==> config.mk <==
export PLATFORM = ihp-sg13g2
export DESIGN_NAME = mem_port_arbiter
export DESIGN_NICKNAME = d
export VERILOG_FILES = /design/src/rtl/mem_port_arbiter.sv
export SDC_FILE = /design/constraint.sdc
export NUM_CORES = 1
export LEC_CHECK = 0
export BUFFER_PORTS_ARGS = -buffer_cell sg13g2_buf_2
export CORE_AREA = 24 24 222 225
export DETAILED_ROUTE_END_ITERATION = 8
export DIE_AREA = 0 0 246 249
export GPL_ROUTABILITY_DRIVEN = 0
export HOLD_SLACK_MARGIN = 0.12
export PLACE_DENSITY = 0.6
export SLEW_MARGIN = 25
export SYNTH_ARGS = -nofsm -noshare
export SYNTH_HDL_FRONTEND = slang
export SYNTH_SLANG_ARGS = --single-unit
==> constraint.sdc <==
create_clock -name clk -period 4.9 [get_ports clk]
set_clock_uncertainty 0.05 [all_clocks]
set_input_delay 0.98 -clock clk [delete_from_list [all_inputs] [get_ports clk]]
set_output_delay 0.98 -clock clk [all_outputs]
set_load 0.03 [all_outputs]
==> src/rtl/mem_port_arbiter.sv <==
// mem_port_arbiter
//   Shares one single-ported, variable-latency memory between instruction
//   fetch (read-only) and the data stage (load/store). Data requests win
//   arbitration, except that after MAX_DATA_BURST back-to-back data grants
//   with a fetch waiting, one fetch grant is forced. A watchdog aborts any
//   transaction that sees no mem_ack within TIMEOUT busy cycles.
//
// Ports
//   clk, reset            clock; asynchronous active-high reset
//   if_req/if_addr        fetch request (held until if_valid) and byte address
//   if_rdata/if_valid     fetched word and its one-cycle completion pulse
//   if_stall              fetch outstanding, not yet complete (combinational)
//   d_req/d_we/d_size     data request, 1 = store, size 00 word/01 half/10 byte
//   d_addr/d_wdata        data byte address and store data
//   d_rdata/d_valid       load data and one-cycle completion pulse
//   d_stall               data access outstanding, not yet complete
//   mem_req..mem_wdata    registered memory command, all zero when idle
//   mem_rdata/mem_ack     memory read data and one-cycle completion
//   err                   sticky watchdog-timeout flag
module mem_port_arbiter #(
  parameter int MAX_DATA_BURST = 4,
  parameter int TIMEOUT        = 16
) (
  input  logic        clk,
  input  logic        reset,
  input  logic        if_req,
  input  logic [31:0] if_addr,
  output logic [31:0] if_rdata,
  output logic        if_valid,
  output logic        if_stall,
  input  logic        d_req,
  input  logic        d_we,
  input  logic [1:0]  d_size,
  input  logic [31:0] d_addr,
  input  logic [31:0] d_wdata,
  output logic [31:0] d_rdata,
  output logic        d_valid,
  output logic        d_stall,
  output logic        mem_req,
  output logic        mem_we,
  output logic [1:0]  mem_size,
  output logic [31:0] mem_addr,
  output logic [31:0] mem_wdata,
  input  logic [31:0] mem_rdata,
  input  logic        mem_ack,
  output logic        err
);

  localparam int BW = $clog2(MAX_DATA_BURST + 1);
  localparam int TW = $clog2(TIMEOUT + 1);
  localparam logic [BW-1:0] BURST_MAX = BW'(MAX_DATA_BURST);
  // Abort on the last permitted busy cycle, so mem_req is high for exactly
  // TIMEOUT cycles when no ack ever arrives.
  localparam logic [TW-1:0] TMO_LAST  = TW'(TIMEOUT - 1);

  typedef enum logic [1:0] {
    IDLE  = 2'd0,
    FETCH = 2'd1,
    DATA  = 2'd2
  } state_t;

  // Latched memory command; the whole struct is zero while idle.
  typedef struct packed {
    logic        req;
    logic        we;
    logic [1:0]  size;
    logic [31:0] addr;
    logic [31:0] wdata;
  } mem_cmd_t;

  state_t        state, state_nxt;
  mem_cmd_t      cmd, cmd_nxt;
  logic [BW-1:0] burst_cnt, burst_nxt;
  logic [TW-1:0] timer, timer_nxt;
  logic [31:0]   if_rdata_nxt, d_rdata_nxt;
  logic          if_valid_nxt, d_valid_nxt, err_nxt;
  logic          force_fetch;
  logic          unused_addr_bits;

  // Fetches are always word aligned; the low address bits are dropped.
  assign unused_addr_bits = ^if_addr[1:0];

  assign force_fetch = d_req & if_req & (burst_cnt == BURST_MAX);

  // State and datapath registers.
  always_ff @(posedge clk or posedge reset) begin
    if (reset) begin
      state     <= IDLE;
      cmd       <= '0;
      burst_cnt <= '0;
      timer     <= '0;
      if_rdata  <= '0;
      d_rdata   <= '0;
      if_valid  <= 1'b0;
      d_valid   <= 1'b0;
      err       <= 1'b0;
    end else begin
      state     <= state_nxt;
      cmd       <= cmd_nxt;
      burst_cnt <= burst_nxt;
      timer     <= timer_nxt;
      if_rdata  <= if_rdata_nxt;
      d_rdata   <= d_rdata_nxt;
      if_valid  <= if_valid_nxt;
      d_valid   <= d_valid_nxt;
      err       <= err_nxt;
    end
  end

  // Arbitration, completion and watchdog.
  always_comb begin
    state_nxt    = state;
    cmd_nxt      = cmd;
    burst_nxt    = burst_cnt;
    timer_nxt    = '0;
    if_rdata_nxt = if_rdata;
    d_rdata_nxt  = d_rdata;
    if_valid_nxt = 1'b0;
    d_valid_nxt  = 1'b0;
    err_nxt      = err;

    unique case (state)
      IDLE: begin
        // mem_ack here belongs to nothing (e.g. a reset-orphaned access).
        cmd_nxt = '0;
        if (force_fetch || (if_req && !d_req)) begin
          state_nxt      = FETCH;
          cmd_nxt.req    = 1'b1;
          cmd_nxt.we     = 1'b0;
          cmd_nxt.size   = 2'b00;
          cmd_nxt.addr   = {if_addr[31:2], 2'b00};
          cmd_nxt.wdata  = '0;
          burst_nxt      = '0;
        end else if (d_req) begin
          state_nxt      = DATA;
          cmd_nxt.req    = 1'b1;
          cmd_nxt.we     = d_we;
          cmd_nxt.size   = d_size;
          cmd_nxt.addr   = d_addr;
          cmd_nxt.wdata  = d_wdata;
          // Only a data grant that bypassed a waiting fetch counts.
          if (!if_req)
            burst_nxt = '0;
          else if (burst_cnt != BURST_MAX)
            burst_nxt = burst_cnt + BW'(1);
        end
      end

      FETCH, DATA: begin
        if (mem_ack) begin
          state_nxt = IDLE;
          cmd_nxt   = '0;
          if (state == FETCH) begin
            if_valid_nxt = 1'b1;
            if_rdata_nxt = mem_rdata;
          end else begin
            d_valid_nxt = 1'b1;
            // Stores leave the last load result untouched.
            if (!cmd.we)
              d_rdata_nxt = mem_rdata;
          end
        end else if (timer == TMO_LAST) begin
          // Hung memory: release the owner with zero data and flag it.
          state_nxt = IDLE;
          cmd_nxt   = '0;
          err_nxt   = 1'b1;
          if (state == FETCH) begin
            if_valid_nxt = 1'b1;
            if_rdata_nxt = '0;
          end else begin
            d_valid_nxt = 1'b1;
            d_rdata_nxt = '0;
          end
        end else begin
          timer_nxt = timer + TW'(1);
        end
      end

      default: begin
        state_nxt = IDLE;
        cmd_nxt   = '0;
      end
    endcase
  end

  assign mem_req   = cmd.req;
  assign mem_we    = cmd.we;
  assign mem_size  = cmd.size;
  assign mem_addr  = cmd.addr;
  assign mem_wdata = cmd.wdata;

  // Stalls fall in the valid cycle so the pipeline advances on that edge.
  assign if_stall = if_req & ~if_valid;
  assign d_stall  = d_req & ~d_valid;

endmodule

==> metrics.yaml, run 1 <==
run:
  cap_violations: 0
power:
  p_total_uw: 4900
  power_density_mw_per_mm2: 313
  ir_drop_v: 0.0112
  p_leak_uw: 1.55
routing:
  wl_per_cell_um: 31.4
  dr_wl_metal4_um: 480
  top_layer: "Metal5"
  wl_metal2_um: 17100
  wl_um: 31900
  vias: 5789
  antenna_left: 0
  first_pass_iters: 4
  vias_per_cell: 5.70
  drtIter0Drc: 236
  metal3_length_um: 14300
  route.detailed.drc: 0
timing:
  report.final.slew_viol_count: 0
  drv_fanout: 1
  relSlewSlack_pct: 63.0
  min_period_ns: 2.56
  fmaxAchievable_mhz: 391
  period_share_pct: 52.2
  setup_viol: 0
  tightest_slew_ns: 0.928
  hold_violations: 0
  rsz0062_at_grt: "false"
  tns_ns: 0
clocking:
  numCtsBuffers: 49
  path_clk_slew_ns: 0.02
  hold_buffers: 0
  cts_buffer_depth: 3
  ctsHtreeMaxLevel: 5
  clockRootBuffer: "buf_8"
  insertion_delay_ns: 0.37
  cts_sinks: 145
  postCtsSetupRepairBufs: 0
  cts_resized: 0
  cts_tree: "done"
place:
  dp_cells: 952
  io_buffer_count: 270
  hpwl_um: 25800
global_route:
  grt_max_degree: 17
  grt_pass1_vias: 6190
  overflow: 0
  antenna_found_initial: 0
  gr-usage-all-layers_pct: 6.79
  grt_pass1_wl_um: 46700
cells_and_area:
  fill_cells: 2464
  area_growth_pct: 35.1
  drive_above_1_share_pct: 31.9
  post-route-util_pct: 40.3
  diodes: 0
  finalNonFillerCells: 1016
  layout.nets: 1139
logic_synthesis:
  synth_top_area_share_pct: 61.2
  yosysSeqAreaShare_pct: 61.2
  yosysMostFrequentCell: "dfrbpq_1"
  syn-num-nets: 789
  syn_area_per_cell_um2: 17.8
  synth_ff_type: "dfrbpq_1"
  synth_top_cells_by_count: "dfrbpq_1, nand2_1, o21ai_1"
  yosys_warnings: 1
  synth_cells: 653
  yosysUniqueCellTypes: 27
  synth_top_area_cell: "dfrbpq_1"
  yosys-top-cells-area: "dfrbpq_1, nand2_1, o21ai_1, nand3_1, a21o_1"
  syn-cell-area_mm2: 0.0116
  ys_seq_elements: 145
floorplanning:
  die_w_um: 246
  ios: 273
  initial_utilization_pct: 29.8
  die-area_mm2: 0.0613
  core_mm2: 0.0389
  fp-row-count: 52
  die_height_um: 249
  tap_cells: 0
min_path:
  holdPathEnd: "mem_wdata[8]"
  min_path_type: "reg -> reg"
  min_path_cells: 2
  hold_path_startpoint: "mem_wdata[8]"
worst_setup_path:
  crit_fanout: 8
  timing.rr.start: "state[1]"
  arrival_ns: 1.53
  cp-start-kind: "primary input"
  reg2reg_depth: 7
  required_ns: 3.87
  criticalPathCategory: "in -> out"
  regToRegEndpoint: "mem_wdata[7]"
  r2r_setup_slack_ns: 2.72
  critPathCaptureType: "primary output"
outcome:
  status: "finished, violations left"
  violations: "max-fanout violations"
layout make-up:
| type | count | area, um2 | area share [%] |
|---|---|---|---|
| multi-input cells | 411 | 3690 | 23.5 |
| clock buffers | 49 | 1500 | 9.60 |
| flip-flops and latches | 145 | 7100 | 45.3 |
| inverters | 42 | 230 | 1.47 |
| repair buffers | 354 | 3060 | 19.5 |
| clock inverters | 15 | 81.6 | 0.521 |
registers in the layout, summed over array words and instances (netlist names):
signal,cells
timer,5
mem_req,1
mem_size,2
mem_addr,32
d_valid,1
if_valid,1
err,1
d_rdata,32
if_rdata,32
mem_we,1
mem_wdata,32
burst_cnt,3
state,2
cell usage in the layout (no fill, tap or decap):
| cell | count |
|---|---|
| xor2_1 | 2 |
| and2_1 | 35 |
| xnor2_1 | 1 |
| inv_2 | 1 |
| nand3_1 | 63 |
| and4_2 | 1 |
| buf_16 | 16 |
| or2_1 | 1 |
| nor2_1 | 6 |
| nor2_2 | 1 |
| nand4_1 | 31 |
| nor3_2 | 1 |
| a21oi_1 | 2 |
| nand2_1 | 138 |
| nand2_2 | 1 |
| nand2b_1 | 5 |
| nand3b_1 | 1 |
| nor2b_1 | 7 |
| buf_1 | 84 |
| buf_8 | 33 |
| a221oi_1 | 1 |
| dfrbpq_1 | 145 |
| a21o_1 | 33 |
| inv_1 | 56 |
| nor3_1 | 2 |
| buf_2 | 270 |
| o21ai_1 | 79 |
worst max path at each step:
stage             from            end  slack, ns
2_1_floorplan    reset   burst_cnt[0]       1.19
3_3_place_gp   mem_ack  mem_wdata[18]       2.14
3_5_place_dp   mem_ack  mem_wdata[18]       2.13
4_1_cts         if_req       if_stall       2.33
5_1_grt         if_req       if_stall       2.27
6_report        if_req       if_stall       2.34
critical path: stages:
cell and delay (ns):
buf_2 0.11, buf_1 0.18, nor2b_1 0.13, buf_2 0.12
routing by layer:
| layer | track usage (%) | up-vias |
|---|---|---|
| Metal5 | 0 | - |
| Metal4 | 0.0425 | 7 |
| Metal3 | 10.8 | 85 |
| Metal2 | 17.0 | 2713 |
| Metal1 | - | 2984 |
kinds of logic after synthesis:
group / Yosys count / share of synthesized area, %
xor+xnor: 3 / 0.375
flops: 145 / 61.2
buf+inv: 97 / 6.96
simple gates: 293 / 21.3
compound gates: 115 / 10.1
power breakdown:
group	switching (uW)	internal [uW]	total, uW
clock network	424	976	1400
registers	133	2170	2300
logic	784	417	1200
stage by stage:
stage | setup slack, ns | cell area [um2] | hold WS [ns]
after detailed placement | 2.13 | 14100 | 0.226
final | 2.34 | 15700 | 0.232
after global placement | 2.14 | 14100 | 0.220
after CTS | 2.33 | 15700 | 0.233
after global routing | 2.27 | 15700 | 0.244
after floorplan | 1.19 | 11600 | 0.222
Power figures use the tool's default switching activity.
==> run 2, diff against run 1 <==
Settings changed: PLACE_DENSITY 0.6 to 0.62.
Clock period 4.9 ns to 2.2 ns, I/O delays scaled along.
==> run 2 against run 1 <==
Setup slack got worse by 1.7 ns. The run still ends with max-fanout violations unresolved. Non-clock buffer count rose by 7. Wire length rose by 0.96%. Sequential share of layout area fell by 0.19 points. First-iteration DRC count fell by 5.9%. Flip-flop and latch count did not move. Worst hold slack got worse by 0.047 ns. Register-to-register slack got worse by 2.0 ns. Total power rose by 120%. Clock-buffer cell count did not move. Combinational power rose by 120%.
==> metrics.yaml, run 2 (synthesis results as in run 1) <==
outcome:
  status: "finished, violations left"
  violations: "max-fanout violations"
worst_setup_path:
  critPathMaxStageDelay_ns: 0.24  # +0.06 ns
  required_ns: 2.38  # -1.49 ns
  crit_slowest_cell: "a221oi_1"
  cp-start-kind: "register"
  path_buf_inv: 3  # unchanged
  crit_fanout: 8  # unchanged
  criticalPathCategory: "reg -> reg"
  path_cells: "nand2b_1 -> a221oi_1 -> buf_1 -> buf_1 -> buf_1 -> nand2_1 -> o21ai_1"
  timing.rr.start: "state[1]"
  reg2reg_depth: 7  # unchanged
  critPathCaptureType: "register"
  arrival_ns: 1.71  # +0.18 ns
  regToRegEndpoint: "mem_wdata[2]"
  path_delay_family: "buffers and inverters"
  path_common_cell: "buf_1"
  r2r_setup_slack_ns: 0.67  # -2.05 ns
timing:
  timing.hold.ws_ns: 0.185  # -0.0467 ns
  drv_fanout: 1  # unchanged
  fmaxAchievable_mhz: 655
  report.final.slew_viol_count: 0  # unchanged
  period_share_pct: 69.4
  setup_viol: 0  # unchanged
  min_period_ns: 1.53
  tightest_slew_ns: 0.392  # -0.535 ns
  relSlewSlack_pct: 84.4  # +21 points
  tns_ns: 0  # unchanged
  rsz0062_at_grt: "false"
  hold_violations: 0  # unchanged
min_path:
  holdPathEnd: "d_rdata[2]"
  min_path_cells: 3  # +1
  hold_path_startpoint: "mem_rdata[2]"
  min_path_type: "in -> reg"
clocking:
  hold_buffers: 0  # unchanged
  clockRootBuffer: "buf_8"
  insertion_delay_ns: 0.37  # about the same
  cts_resized: 0  # unchanged
  path_clk_slew_ns: 0.03  # about the same
  cts_buffer_depth: 3  # unchanged
  postCtsSetupRepairBufs: 0  # unchanged
  numCtsBuffers: 49  # unchanged
  cts_sinks: 145  # unchanged
  ctsHtreeMaxLevel: 5  # unchanged
  cts_tree: "done"
cells_and_area:
  area_growth_pct: 35.6
  fill_cells: 2459  # -0.20%
  diodes: 0  # unchanged
  drive_above_1_share_pct: 32.5  # +0.56 points
  layout_commonest_cell: "buf_2"
  layout.nets: 1146  # +0.61%
  final_cell_mix: "buf_2, dfrbpq_1, nand2_1"
power:
  p_leak_uw: 1.54  # -0.35%
  net-switching-power_uw: 3000  # +120%
  switching_share_pct: 27.4  # +0.082 points
  p_int_uw: 7930  # +120%
  power_density_mw_per_mm2: 695  # +120%
  seqPwrFrac_pct: 46.9  # about the same
  p_clk_share_pct: 28.6  # about the same
  ir_drop_v: 0.00820  # -27%
  pwr-share-comb_pct: 24.6  # about the same
global_route:
  gr-usage-all-layers_pct: 6.84  # +0.045 points
  antenna_found_initial: 0  # unchanged
  grt.busiest_layer: "Metal2"
  grt_pass1_vias: 6173  # -0.27%
  overflow: 0  # unchanged
  grt_max_degree: 17  # unchanged
  grtUsagemetal4_pct: 0  # -0.043 points
  metal2_usage_pct: 16.8  # -0.13 points
  grt_pass1_wl_um: 46900  # +0.37%
  grt_util_metal3_pct: 11.1  # +0.29 points
floorplanning:
  die_height_um: 249  # unchanged
  initial_utilization_pct: 29.8  # unchanged
  fp-row-count: 52  # unchanged
  ios: 273  # unchanged
  core_mm2: 0.0389  # unchanged
  die-area_mm2: 0.0613  # unchanged
  tap_cells: 0  # unchanged
  die_w_um: 246  # unchanged
place:
  hpwl_um: 26200  # +1.4%
  io_buffer_count: 270  # unchanged
routing:
  drtIter0Drc: 222  # -5.9%
  first_pass_iters: 4  # unchanged
  wl_per_cell_um: 31.5  # +0.27%
  vias: 5770  # -0.33%
  wl_um: 32200  # +0.96%
  antenna_left: 0  # unchanged
  route.detailed.drc: 0  # unchanged
  vias_per_cell: 5.64  # -1.0%
run:
  cap_violations: 0  # unchanged
==> run 2: worst max path at each step <==
| stage | startpoint | cells past startpoint | to |
|---|---|---|---|
| after global placement | mem_ack | 5 | if_rdata[0] |
| final | state[1] | 7 | mem_wdata[2] |
| after CTS | state[0] | 7 | mem_wdata[16] |
| after global routing | state[1] | 7 | mem_wdata[2] |
| after detailed placement | if_req | 7 | mem_addr[22] |
| after floorplan | reset | 1 | burst_cnt[0] |
==> run 2: power by group through the flow <==
stage	sequential (uW)	clock (uW)	combinational (uW)
floorplan	5910	0	840
global placement	5140	0	2710
detailed placement	5160	0	2730
CTS	5130	3170	2730
global route	5190	3300	2900
finish	5120	3120	2690
==> run 2: cell type report <==
type,count,area [um2],area share (%)
clock inverters,15,81.6,0.519
clock buffers,49,1500,9.56
flip-flops and latches,145,7100,45.2
repair buffers,361,3120,19.9
multi-input cells,411,3690,23.4
inverters,42,232,1.48
==> run 2: stage by stage <==
step	util, %	instances	cell area [um2]	worst slack, ns	total power [uW]
6_report	40.5	1023	15700	0.674	10900
5_1_grt	40.5	1023	15700	0.493	11400
4_1_cts	40.5	1023	15700	0.637	11000
3_5_place_dp	36.4	959	14100	0.585	7880
3_3_place_gp	36.4	959	14100	0.595	7850
2_1_floorplan	-	653	11600	0.240	6750
==> run 2: layer usage <==
metal / wire length [um] / vias up / part of all wire (%)
Metal1: - / 3003 / -
Metal2: 17100 / 2708 / 53
Metal3: 14700 / 59 / 46
Metal4: 427 / 0 / 1.3
Metal5: 0 / - / 0
==> run 2: worst register-to-register path: cells and delay by family, from the launching register on <==
| kind | cells | stage delay (ns) |
|---|---|---|
| AO/OA/AOI/OAI | 2 | 0.29 |
| buffers and inverters | 3 | 0.54 |
| flip-flops | 1 | 0.22 |
| AND/OR/NAND/NOR | 2 | 0.29 |
==> run 3, diff against run 2 <==
Clock period 2.2 ns to 1.4 ns, I/O delays scaled along.
==> run 3 against run 2 <==
The flow still finishes with violations (max-fanout violations). Combinational power rose by 71%. Non-clock buffer count rose by 146. Flip-flop and latch count did not move. Wire length rose by 10%. Setup slack got worse by 0.53 ns. Die area did not move. Sequential share of layout area fell by 6.1 points. First-iteration DRC count rose by 60%. Cell area rose by 16%. Via count rose by 13%. Critical endpoint is now mem_wdata[23]. Largest cell class unchanged. Highest routed layer unchanged.
==> metrics.yaml, run 3 (synthesis results as in run 1) <==
outcome:
  status: "finished, violations left"
  violations: "max-fanout violations"
floorplanning:
  fp-row-count: 52  # unchanged
  tap_cells: 0  # unchanged
  core_mm2: 0.0389  # unchanged
  die-area_mm2: 0.0613  # unchanged
  die_height_um: 249  # unchanged
  initial_utilization_pct: 29.8  # unchanged
  ios: 273  # unchanged
  die_w_um: 246  # unchanged
worst_setup_path:
  criticalPathCategory: "reg -> reg"
  reg2reg_depth: 6  # -1
  arrival_ns: 1.43  # -0.28 ns
  r2r_setup_slack_ns: 0.14  # -0.53 ns
  critPathMaxStageDelay_ns: 0.22  # -0.02 ns
  crit_slowest_cell: "a221oi_1"
  timing.rr.start: "timer[0]"
  regToRegEndpoint: "mem_wdata[23]"
  cp-start-kind: "register"
  path_cells: "and4_2 -> a221oi_1 -> buf_4 -> buf_1 -> nand2_1 -> o21ai_1"
  critPathCaptureType: "register"
  crit_fanout: 8  # unchanged
  required_ns: 1.57  # -0.81 ns
routing:
  antenna_left: 0  # unchanged
  vias_per_cell: 5.56  # -1.4%
  vias: 6500  # +13%
  first_pass_iters: 4  # unchanged
  route.detailed.drc: 0  # unchanged
  wl_per_cell_um: 30.3  # -3.7%
  wl_um: 35400  # +10%
  drtIter0Drc: 356  # +60%
cells_and_area:
  area_growth_pct: 56.9
  layout.nets: 1292  # +13%
  fill_cells: 2195  # -11%
  post-route-util_pct: 46.8  # +6.3 points
  layout_commonest_cell: "buf_2"
  ff_latch_area_mm2: 0.00710  # unchanged
  final_cell_mix: "buf_2, dfrbpq_1, nand2_1"
  drive_above_1_share_pct: 30.6  # -1.8 points
  diodes: 0  # unchanged
  multi_input_area_mm2: 0.00369  # unchanged
clocking:
  numCtsBuffers: 49  # unchanged
  ctsHtreeMaxLevel: 5  # unchanged
  cts_sinks: 145  # unchanged
  clockRootBuffer: "buf_8"
  postCtsSetupRepairBufs: 0  # unchanged
  insertion_delay_ns: 0.37  # about the same
  path_clk_slew_ns: 0.03  # about the same
  cts_tree: "done"
  cts_buffer_depth: 3  # unchanged
place:
  hpwl_um: 25800  # -1.2%
  io_buffer_count: 270  # unchanged
min_path:
  hold_path_startpoint: "if_req"
  min_path_cells: 3  # unchanged
  min_path_type: "in -> reg"
  holdPathEnd: "mem_addr[20]"
power:
  ir_drop_v: 0.0181  # +120%
  p_leak_uw: 1.47  # -4.8%
  power_density_mw_per_mm2: 967  # +39%
timing:
  tightest_slew_ns: 0.339  # -0.0530 ns
  setup_viol: 0  # unchanged
  fmaxAchievable_mhz: 796  # +21%
  report.final.slew_viol_count: 0  # unchanged
  relSlewSlack_pct: 86.5  # +2.1 points
  tns_ns: 0  # unchanged
  min_period_ns: 1.26  # -0.269 ns
  hold_violations: 0  # unchanged
  rsz0062_at_grt: "false"
  drv_fanout: 1  # unchanged
  period_share_pct: 89.8  # +20 points
global_route:
  gr-usage-all-layers_pct: 7.49  # +0.66 points
  antenna_found_initial: 0  # unchanged
  grt_max_degree: 17  # unchanged
  overflow: 0  # unchanged
  grt_pass1_wl_um: 51600  # +10%
  grt_pass1_vias: 6751  # +9.4%
run:
  cap_violations: 0  # unchanged
run 3: cell count changes in the layout (fill, tap and decap cells not counted), sizes merged:
cell / previous run / this run
dlygate4sd3: 0 / 133
buf: 410 / 423
run 3: critical path, delay by kind of cell, from the launching register on:
family	cells	cell delay (ns)
DFF	1	0.21
AOI/OAI and AO/OA	2	0.28
and+or+nand+nor	2	0.23
buffers and inverters	2	0.37
run 3: what timing repair did:
| action | CTS | global route |
|---|---|---|
| endpoints found under the hold margin | 133 | 0 |
| hold buffers | 133 | 0 |
| endpoints found under the setup margin | 0 | 1 |
| gates resized for setup | 0 | 1 |
run 3: cell type report:
type,count,area share (%)
Clock buffer,49,8.27
Clock inverter,15,0.449
Multi-Input combinational cell,411,20.3
Timing Repair Buffer,507,30.7
Sequential cell,145,39.0
Inverter,42,1.30
run 3: how the worst max path moves through the flow:
stage	start	endpoint	slack (ns)	depth (start not counted)
6_report	timer[0]	mem_wdata[23]	0.14	6
5_1_grt	state[1]	mem_size[0]	0.04	6
4_1_cts	state[1]	mem_addr[18]	0.12	6
3_5_place_dp	if_req	mem_wdata[23]	0.1	5
3_3_place_gp	d_req	mem_wdata[9]	0.15	5
2_1_floorplan	reset	burst_cnt[0]	0.23	1
run 3: report_power, final:
part / switching [uW] / internal [uW]
registers: 481 / 7580
logic: 2830 / 1760
clock network: 1530 / 3420
total: 4840 / 12800
run 3: stage by stage:
| step | worst slack, ns | area, um2 | hold slack, ns | power [uW] | instances |
|---|---|---|---|---|---|
| 2_1_floorplan | 0.230 | 11600 | 0.222 | 10600 | 653 |
| 6_report | 0.143 | 18200 | 0.150 | 17600 | 1169 |
| 4_1_cts | 0.124 | 18200 | 0.122 | 17700 | 1169 |
| 5_1_grt | 0.0401 | 18200 | 0.137 | 18300 | 1169 |
| 3_5_place_dp | 0.0963 | 14400 | 0.226 | 12500 | 972 |
| 3_3_place_gp | 0.147 | 14400 | 0.222 | 12400 | 972 |
run 3: layer usage:
| metal | share of wire, % | wire [um] | track usage [%] | vias to the layer above |
|---|---|---|---|---|
| Metal3 | 41 | 14500 | 11.1 | 168 |
| Metal4 | 3.9 | 1380 | 0.262 | 0 |
| Metal1 | - | - | - | 3296 |
| Metal2 | 55 | 19500 | 19.6 | 3036 |
| Metal5 | 0 | 0 | 0 | - |
